## src/rtl/out_port_uart_tx.sv

```systemverilog
// rtl/out_port_uart_tx.sv - CPU output-port word FIFO feeding an LS-byte-first UART transmitter
// Optional macro OUT_UART_PARITY_EN adds an even-parity bit after each data byte.
module out_port_uart_tx #(
  parameter int DATA_WIDTH   = 16,
  parameter int FIFO_DEPTH   = 4,
  parameter int CLKS_PER_BIT = 16
) (
  input  logic                          clk_i,
  input  logic                          reset_i,
  input  logic                          out_ld_i,
  input  logic [DATA_WIDTH-1:0]         out_i,
  output logic                          tx_o,
  output logic                          busy_o,
  output logic                          full_o,
  output logic [$clog2(FIFO_DEPTH):0]   count_o,
  output logic                          overflow_o
);

  localparam int AW     = $clog2(FIFO_DEPTH);
  localparam int NBYTES = DATA_WIDTH / 8;
  localparam int BW     = (NBYTES > 1) ? $clog2(NBYTES) : 1;
  localparam int TW     = $clog2(CLKS_PER_BIT);
  localparam logic [AW:0]    DEPTH_C    = (AW+1)'(FIFO_DEPTH);
  localparam logic [TW-1:0]  TICK_C     = TW'(CLKS_PER_BIT - 1);
  localparam logic [BW-1:0]  LAST_BYTE  = BW'(NBYTES - 1);

  typedef enum logic [2:0] {
    IDLE,
    START,
    DATA,
`ifdef OUT_UART_PARITY_EN
    PARITY,
`endif
    STOP
  } state_t;

  state_t                state;
  logic [DATA_WIDTH-1:0] mem [FIFO_DEPTH];
  logic [AW:0]           wr_ptr, rd_ptr;
  logic [DATA_WIDTH-1:0] shift_q;
  logic [TW-1:0]         timer_q;
  logic [2:0]            bit_idx_q;
  logic [BW-1:0]         byte_idx_q;
`ifdef OUT_UART_PARITY_EN
  logic                  parity_q;
`endif

  logic        push_ok, pop, tick, last_byte, word_done, next_idle;
  logic [AW:0] count_n;

  // Pointers carry one extra wrap bit, so the difference is the occupancy.
  assign count_o   = wr_ptr - rd_ptr;
  assign full_o    = (count_o == DEPTH_C);
  assign push_ok   = out_ld_i & ~full_o;
  assign pop       = (state == IDLE) & (count_o != '0);
  assign tick      = (timer_q == TICK_C);
  assign last_byte = (byte_idx_q == LAST_BYTE);
  assign word_done = (state == STOP) & tick & last_byte;
  assign next_idle = ((state == IDLE) & ~pop) | word_done;
  assign count_n   = count_o + {{AW{1'b0}}, push_ok} - {{AW{1'b0}}, pop};

  always_ff @(posedge clk_i) begin
    if (push_ok) mem[wr_ptr[AW-1:0]] <= out_i;
  end

  // tx_o is driven from the current state, so the line lags the state by one cycle.
  always_ff @(posedge clk_i) begin
    if (reset_i) begin
      wr_ptr     <= '0;
      rd_ptr     <= '0;
      state      <= IDLE;
      tx_o       <= 1'b1;
      busy_o     <= 1'b0;
      overflow_o <= 1'b0;
      shift_q    <= '0;
      timer_q    <= '0;
      bit_idx_q  <= '0;
      byte_idx_q <= '0;
`ifdef OUT_UART_PARITY_EN
      parity_q   <= 1'b0;
`endif
    end else begin
      if (push_ok) wr_ptr <= wr_ptr + 1'b1;
      if (out_ld_i && full_o) overflow_o <= 1'b1;
      busy_o <= ~next_idle | (count_n != '0);

      case (state)
        IDLE: begin
          tx_o    <= 1'b1;
          timer_q <= '0;
          if (pop) begin
            shift_q    <= mem[rd_ptr[AW-1:0]];
            rd_ptr     <= rd_ptr + 1'b1;
            byte_idx_q <= '0;
            state      <= START;
          end
        end
        START: begin
          tx_o <= 1'b0;
          if (tick) begin
            timer_q   <= '0;
            bit_idx_q <= '0;
`ifdef OUT_UART_PARITY_EN
            parity_q  <= 1'b0;
`endif
            state     <= DATA;
          end else begin
            timer_q <= timer_q + 1'b1;
          end
        end
        DATA: begin
          tx_o <= shift_q[0];
          if (tick) begin
            timer_q   <= '0;
            shift_q   <= shift_q >> 1;
`ifdef OUT_UART_PARITY_EN
            parity_q  <= parity_q ^ shift_q[0];
`endif
            bit_idx_q <= bit_idx_q + 1'b1;
            if (bit_idx_q == 3'd7) begin
`ifdef OUT_UART_PARITY_EN
              state <= PARITY;
`else
              state <= STOP;
`endif
            end
          end else begin
            timer_q <= timer_q + 1'b1;
          end
        end
`ifdef OUT_UART_PARITY_EN
        PARITY: begin
          tx_o <= parity_q;
          if (tick) begin
            timer_q <= '0;
            state   <= STOP;
          end else begin
            timer_q <= timer_q + 1'b1;
          end
        end
`endif
        STOP: begin
          tx_o <= 1'b1;
          if (tick) begin
            timer_q <= '0;
            if (last_byte) begin
              state <= IDLE;
            end else begin
              byte_idx_q <= byte_idx_q + 1'b1;
              state      <= START;
            end
          end else begin
            timer_q <= timer_q + 1'b1;
          end
        end
        default: begin
          tx_o  <= 1'b1;
          state <= IDLE;
        end
      endcase
    end
  end

endmodule

```

## config.mk

```make
export PLATFORM = ihp-sg13g2
export DESIGN_NAME = out_port_uart_tx
export DESIGN_NICKNAME = d
export VERILOG_FILES = /design/src/rtl/out_port_uart_tx.sv
export SDC_FILE = /design/constraint.sdc
export NUM_CORES = 1
export LEC_CHECK = 0
export ABC_AREA = 1
export BUFFER_PORTS_ARGS = -buffer_cell sg13g2_buf_2
export CAP_MARGIN = 0
export CELL_PAD_IN_SITES_DETAIL_PLACEMENT = 2
export CELL_PAD_IN_SITES_GLOBAL_PLACEMENT = 2
export CORE_UTILIZATION = 43
export CTS_CLUSTER_DIAMETER = 200
export DETAILED_ROUTE_END_ITERATION = 8
export HOLD_SLACK_MARGIN = 0.06
export PLACE_DENSITY_LB_ADDON = 0.1
export SLEW_MARGIN = 10
export SYNTH_ARGS = -nofsm -noshare
export SYNTH_HDL_FRONTEND = slang
export SYNTH_SLANG_ARGS = --single-unit
```

## constraint.sdc

```tcl
create_clock -name clk_i -period 2.34 [get_ports clk_i]
set_input_delay 0.117 -clock clk_i [delete_from_list [all_inputs] [get_ports clk_i]]
set_output_delay 0.117 -clock clk_i [all_outputs]
set_load 0.01 [all_outputs]
```

==> flow_summary.json, run 1 <==
{
  "status": "finished, violations left",
  "violations": "fanout limit",
  "vias": 4427,
  "port_buffers": 25,
  "yosys.cell_types.count": 25,
  "worstMarginPinSlew_ns": 0.550,
  "instances_no_fill": 820,
  "synthMuxAreaShare_pct": 0,
  "clk_pin_slew_worst_paths_ns": 0.03,
  "grt_usage_pct": 8.82,
  "cts_sinks": 101,
  "end_kind": "flop",
  "fmax_mhz": 537,
  "cts_tree": "done",
  "crit_fanout": 8,
  "postPlaceCellArea_mm2": 0.0103,
  "initial_core_util_pct": 44.6,
  "drv_cap": 0,
  "reg2reg_to": "mem[2][5]$_DFFE_PP_",
  "rrSetupSlack_ns": 0.48,
  "synth_comb_area_leader": "simple AND/OR/NAND/NOR gates",
  "cts_root_buf": "buf_8",
  "via_per_inst": 5.40,
  "tap_cells": 0,
  "finClkSkew_ns": 0.0140,
  "htreeDepth": 4,
  "clockBufferDepth": 2,
  "syn_avg_cell_area_um2": 14.7,
  "synth_xor_area_share_pct": 1.38,
  "drtIter0Drc": 203,
  "final_common_cell": "nand2_1",
  "wl_um": 21100,
  "finalSetupViolations": 0,
  "yosysWarningCount": 1,
  "worstPathRequired_ns": 2.52,
  "grt_max_degree": 17,
  "rr_worst_depth": 10,
  "io_pins": 26,
  "fin_util_pct": 53.9,
  "dp_hpwl_um": 15300,
  "leakage_uw": 0.651,
  "worstSetupStartpointType": "flop",
  "final_cell_mix": "nand2_1 (164), dfrbpq_1 (101), tiehi (101)",
  "crit_arrival_ns": 2.04,
  "cts_resized": 0,
  "min-delay-start": "timer_q[0]$_SDFF_PP0_",
  "antenna_found_initial": 0,
  "critPathKind": "flop to flop",
  "min_to": "timer_q[0]$_SDFF_PP0_",
  "place_inst": 774,
  "syn_to_final_growth_pct": 20.9,
  "clk_latency_ns": 0.30,
  "yosysSeqAreaShare_pct": 52.3,
  "synth_ff_type": "dfrbpq_1",
  "grt_pass1_vias": 4976,
  "synth_compound_area_share_pct": 13.7,
  "final_nets": 830,
  "synthCells": 645,
  "fin_crit_sh_pct": 79.5,
  "yosys.area.top_type": "dfrbpq_1",
  "max_slew_margin_pct": 78.1,
  "powerDensity_mw_per_mm2": 595,
  "core_area_mm2": 0.0212,
  "hp-class": "flop to flop",
  "synthSimpleGateAreaFrac_pct": 24.5,
  "overflow": 0,
  "chipWidth_um": 183,
  "ant_nets": 0,
  "slew_violations": 0,
  "synth_area_leaders": "dfrbpq_1 (52%), nand2_1 (13%), o21ai_1 (8.3%)",
  "post-route-min-period_ns": 1.86,
  "whs_path_depth": 1,
  "synth_top_cell_area_share_pct": 52.3,
  "die-area_mm2": 0.0336,
  "vdd_drop_max_mv": 26.9,
  "syn-cell-area_mm2": 0.00947,
  "finalHoldViolCount": 0,
  "cts_buffers": 17,
  "drc": 0,
  "routedWlPerCell_um": 25.8,
  "drive_gt1_share_pct": 9.51,
  "die_h_um": 183,
  "r2r-start": "wr_ptr[1]$_SDFFE_PP0P_",
  "ctsHoldBuffers": 18,
  "antenna_cells": 0,
  "ys_ff_latch": 101,
  "drv_fanout": 1,
  "fin_area_mm2": 0.0115,
  "gp_congestion": 0.462,
  "finalSetupTns_ns": 0,
  "whs_ns": 0.279,
  "grt_first_pass_wirelength_um": 34100,
  "rsz0062_at_grt": "no",
  "drt_first_pass_iters": 4,
  "postCtsSetupRepairBufs": 0,
  "row_count": 38
}
[Yosys cell counts, types with 2 or more instances]
master / number
o21ai_1: 87
nand4_1: 4
a21o_1: 15
nor2_1: 54
buf_8: 4
nor3_1: 4
inv_2: 3
buf_4: 3
buf_2: 10
nor2b_1: 18
nor2_2: 2
nor3_2: 2
inv_4: 2
nand2_2: 24
buf_1: 21
xnor2_1: 8
nand3_1: 18
dfrbpq_1: 101
inv_1: 64
nand2_1: 164
a21oi_1: 33
[through the flow]
stage | worst slack [ns] | total power [uW]
5_1_grt | 0.256 | 7190
3_5_place_dp | 0.493 | 5200
6_report | 0.479 | 6820
4_1_cts | 0.469 | 6850
2_1_floorplan | 1.06 | 4670
3_3_place_gp | 0.677 | 5090
[registers in the layout, indices dropped and copies added (netlist names), named ones only]
| name | count |
|---|---|
| rd_ptr | 3 |
| shift_q | 16 |
| byte_idx_q | 1 |
| state | 2 |
| wr_ptr | 3 |
| timer_q | 4 |
| bit_idx_q | 3 |
| overflow_o | 1 |
| tx_o | 1 |
| mem | 64 |
| busy_o | 1 |
[layout make-up]
class	count	area, um^2
fill	1376	9780
sequential	101	4950
multi-input combinational	436	3740
timing repair buffer	85	829
clock buffer	17	749
tie	101	733
inverter	69	392
clock inverter	11	59.9
[kinds of logic after synthesis]
kind of cell / count (synthesis)
compound gates: 136
xor+xnor: 9
buf+inv: 107
flops: 101
other cells: 1
simple gates: 291
[power breakdown]
part           switching (uW)  internal (uW)
clock network             529           1040
registers                 242           3250
logic                    1090            668
total                    1860           4960
[routing by layer]
| layer | GRT usage, % | wire length, um | part of all wire [%] | vias to the layer above |
|---|---|---|---|---|
| Metal5 | 0 | 0 | 0 | - |
| Metal1 | - | - | - | 2348 |
| Metal2 | 24.6 | 12900 | 61 | 2046 |
| Metal3 | 12.1 | 8010 | 38 | 33 |
| Metal4 | 0.0668 | 228 | 1.1 | 0 |
[worst max-delay path, cell delays in order (launching register included)]
cell      delay, ns
dfrbpq_1       0.30
inv_4          0.08
nand2_1        0.05
a21oi_2        0.09
xnor2_1        0.15
nand2_2        0.08
nand2_2        0.15
nor3_2         0.36
buf_1          0.31
nand2_1        0.11
nand2_1        0.04
[how the worst max path moves through the flow]
stage                                start                   end  cells past startpoint  slack (ns)
detailed placement  wr_ptr[2]$_SDFFE_PP0P_   mem[2][5]$_DFFE_PP_                      9        0.49
floorplan           rd_ptr[2]$_SDFFE_PP0P_  mem[0][10]$_DFFE_PP_                      9        1.06
global route        wr_ptr[1]$_SDFFE_PP0P_   mem[2][5]$_DFFE_PP_                     10        0.26
finish              wr_ptr[1]$_SDFFE_PP0P_   mem[2][5]$_DFFE_PP_                     10        0.48
global placement    wr_ptr[2]$_SDFFE_PP0P_   mem[2][5]$_DFFE_PP_                      9        0.68
CTS                 wr_ptr[2]$_SDFFE_PP0P_   mem[2][5]$_DFFE_PP_                      9        0.47
(Power assumes the default switching activity.)
==> run 2, diff against run 1 <==
Settings changed: ABC_AREA 1 to 0, CORE_UTILIZATION 43 to 45.
Clock period 2.34 ns to 1.75 ns, I/O delays scaled along.
==> run 2 against run 1 <==
Net effect: the flow still finishes with violations (fanout limit); worst setup slack worse by 0.28 ns; synthesized area is 4.9% lower; utilization rose by 1.3 points; design area is 4.8% lower; critical path depth is 4 lower; power up 20%; global-route usage is 1.6 points lower; count of clock-buffer cells in the layout did not move; largest power group unchanged; highest routed layer unchanged.
==> flow_summary.json, run 2 <==
{
  "drc": 0,
  "yosys.cell_types.count": 34,
  "initial_core_util_pct": 45.6,
  "port_buffers": 25,
  "drv_cap": 0,
  "worstSetupStartpointType": "flop",
  "grt_usage_pct": 7.18,
  "routedWlPerCell_um": 27.9,
  "finalSetupViolations": 0,
  "powerDensity_mw_per_mm2": 753,
  "synth_top_cell_area_share_pct": 54.9,
  "drive_gt1_share_pct": 13.0,
  "cts_buffers": 17,
  "status": "finished, violations left",
  "die_h_um": 176,
  "overflow": 0,
  "worstMarginPinSlew_ns": 0.473,
  "grt-busiest-layer": "Metal2",
  "ant_nets": 0,
  "slew_violations": 0,
  "via_per_inst": 5.55,
  "io_pins": 26,
  "grt_use_metal3_pct": 10.6,
  "post-route-min-period_ns": 1.56,
  "violations": "fanout limit",
  "clk_latency_ns": 0.29,
  "synth_area_leaders": "dfrbpq_1 (55%), mux2_1 (15%), mux4_1 (6.8%)",
  "timing.final.ws_setup_ns": 0.194,
  "clk_pin_slew_worst_paths_ns": 0.03,
  "drt_first_pass_iters": 4,
  "chipWidth_um": 176,
  "final_cell_mix": "dfrbpq_1 (101), tiehi (101), mux2_1 (74)",
  "cts_sinks": 101,
  "antenna_cells": 0,
  "crit_fanout": 8,
  "syn_avg_cell_area_um2": 23.4,
  "yosys.area.top_type": "dfrbpq_1",
  "synth_ff_type": "dfrbpq_1",
  "vias": 3106,
  "cts_tree": "done",
  "grt_first_pass_wirelength_um": 24900,
  "syn-cell-area_mm2": 0.00901,
  "grt_max_degree": 17,
  "drv_fanout": 1,
  "drtIter0Drc": 139,
  "core_area_mm2": 0.0197,
  "max_slew_margin_pct": 81.2,
  "cp_slowest_cell": "nand4_1",
  "fin_crit_sh_pct": 88.9,
  "synthCells": 385,
  "leakage_uw": 0.615,
  "finalSetupTns_ns": 0,
  "yosysWarningCount": 1,
  "row_count": 37,
  "ys_ff_latch": 101,
  "gp_congestion": 0.456,
  "crit_buf_inv": 2,
  "finalHoldViolCount": 0,
  "largest_register_ffs": 64,
  "yosysSeqAreaShare_pct": 54.9,
  "crit_arrival_ns": 1.73,
  "rsz0062_at_grt": "no",
  "htreeDepth": 4,
  "worstPathRequired_ns": 1.93,
  "dp_hpwl_um": 11200,
  "final_nets": 570,
  "place_ws_ns": 0.136,
  "die-area_mm2": 0.0311,
  "finClkSkew_ns": 0.00350,
  "fmax_mhz": 643,
  "synthTopCellsByCount": "dfrbpq_1 (101), mux2_1 (74), nor2_1 (51)",
  "end_kind": "flop",
  "worstPathCellList": "xnor2_1, nand3b_1, buf_1, nand4_1, buf_4, mux2_1",
  "hp-class": "input pin to flop",
  "wl_um": 15600,
  "use_metal2_pct": 19.0,
  "cts_root_buf": "buf_8",
  "rrSetupSlack_ns": 0.19,
  "grt_pass1_vias": 3558,
  "tap_cells": 0,
  "vdd_drop_max_mv": 16.0,
  "syn_to_final_growth_pct": 21.0,
  "crit_path_max_incr_delay_ns": 0.41,
  "antenna_found_initial": 0,
  "power_uw": 8200,
  "yosysMostFrequentCell": "dfrbpq_1",
  "critPathKind": "flop to flop",
  "clockBufferDepth": 2,
  "crit_family": "simple AND/OR/NAND/NOR gates",
  "use_metal4_pct": 0
}
-- run 2: changes by cell type after synthesis, sizes merged, moves of 16 or more --
cell,delta
nand2,-176
nor3,+18
mux2,+81
a21oi,-27
o21ai,-79
mux4,+16
inv,-64
-- run 2: layer usage --
layer	vias up	routed length, um
Metal1	1688	-
Metal2	1411	9190
Metal3	7	6390
Metal4	0	17
Metal5	-	0
-- run 2: cell families after synthesis --
kind of cell,share of synthesized area (%)
xor+xnor,2.26
flops,54.9
simple gates,11.2
compound gates,2.66
buf+inv,5.62
mux,23.2
other cells,0.0806
-- run 2: stage by stage --
step | hold WS [ns] | area (um^2) | util, % | instances
finish | 0.125 | 10900 | 55.2 | 560
global route | 0.122 | 10900 | 55.2 | 560
CTS | 0.109 | 10900 | 55.0 | 556
detailed placement | 0.272 | 9780 | 49.5 | 511
global placement | 0.264 | 9780 | 49.5 | 511
floorplan | 0.217 | 9730 | - | 485
-- run 2: power breakdown --
group | internal [uW] | switching (uW)
sequential | 4140 | 301
combinational | 938 | 745
clock | 1390 | 692
-- run 2: path summary, 6_finish.rpt --
path,from,end,cells after the start
max reg2reg,wr_ptr[1]$_SDFFE_PP0P_,mem[3][8]$_DFFE_PP_,6
min reg2reg,overflow_o$_SDFFE_PP0P_,overflow_o$_SDFFE_PP0P_,2
min,out_ld_i,wr_ptr[0]$_SDFFE_PP0P_,4
max,wr_ptr[1]$_SDFFE_PP0P_,mem[3][8]$_DFFE_PP_,6
-- run 2: what timing repair did --
item,4_1_cts,5_1_grt
hold buffers,17,0
setup buffers,0,4
hold endpoints to repair,66,0
resized for setup,0,1
setup endpoints to repair,0,13
-- run 2: cell type report --
class	instances	area [um^2]
tie	101	733
clock buffer	17	749
multi-input combinational	247	3550
clock inverter	11	59.9
sequential	101	4950
fill	1118	8840
inverter	5	27.2
timing repair buffer	78	831
-- run 2: worst register-to-register path, stage delays in order (launching register included) --
cell and delay, ns:
dfrbpq_1 0.27, xnor2_1 0.15, nand3b_1 0.14, buf_1 0.10
nand4_1 0.41, buf_4 0.22, mux2_1 0.15
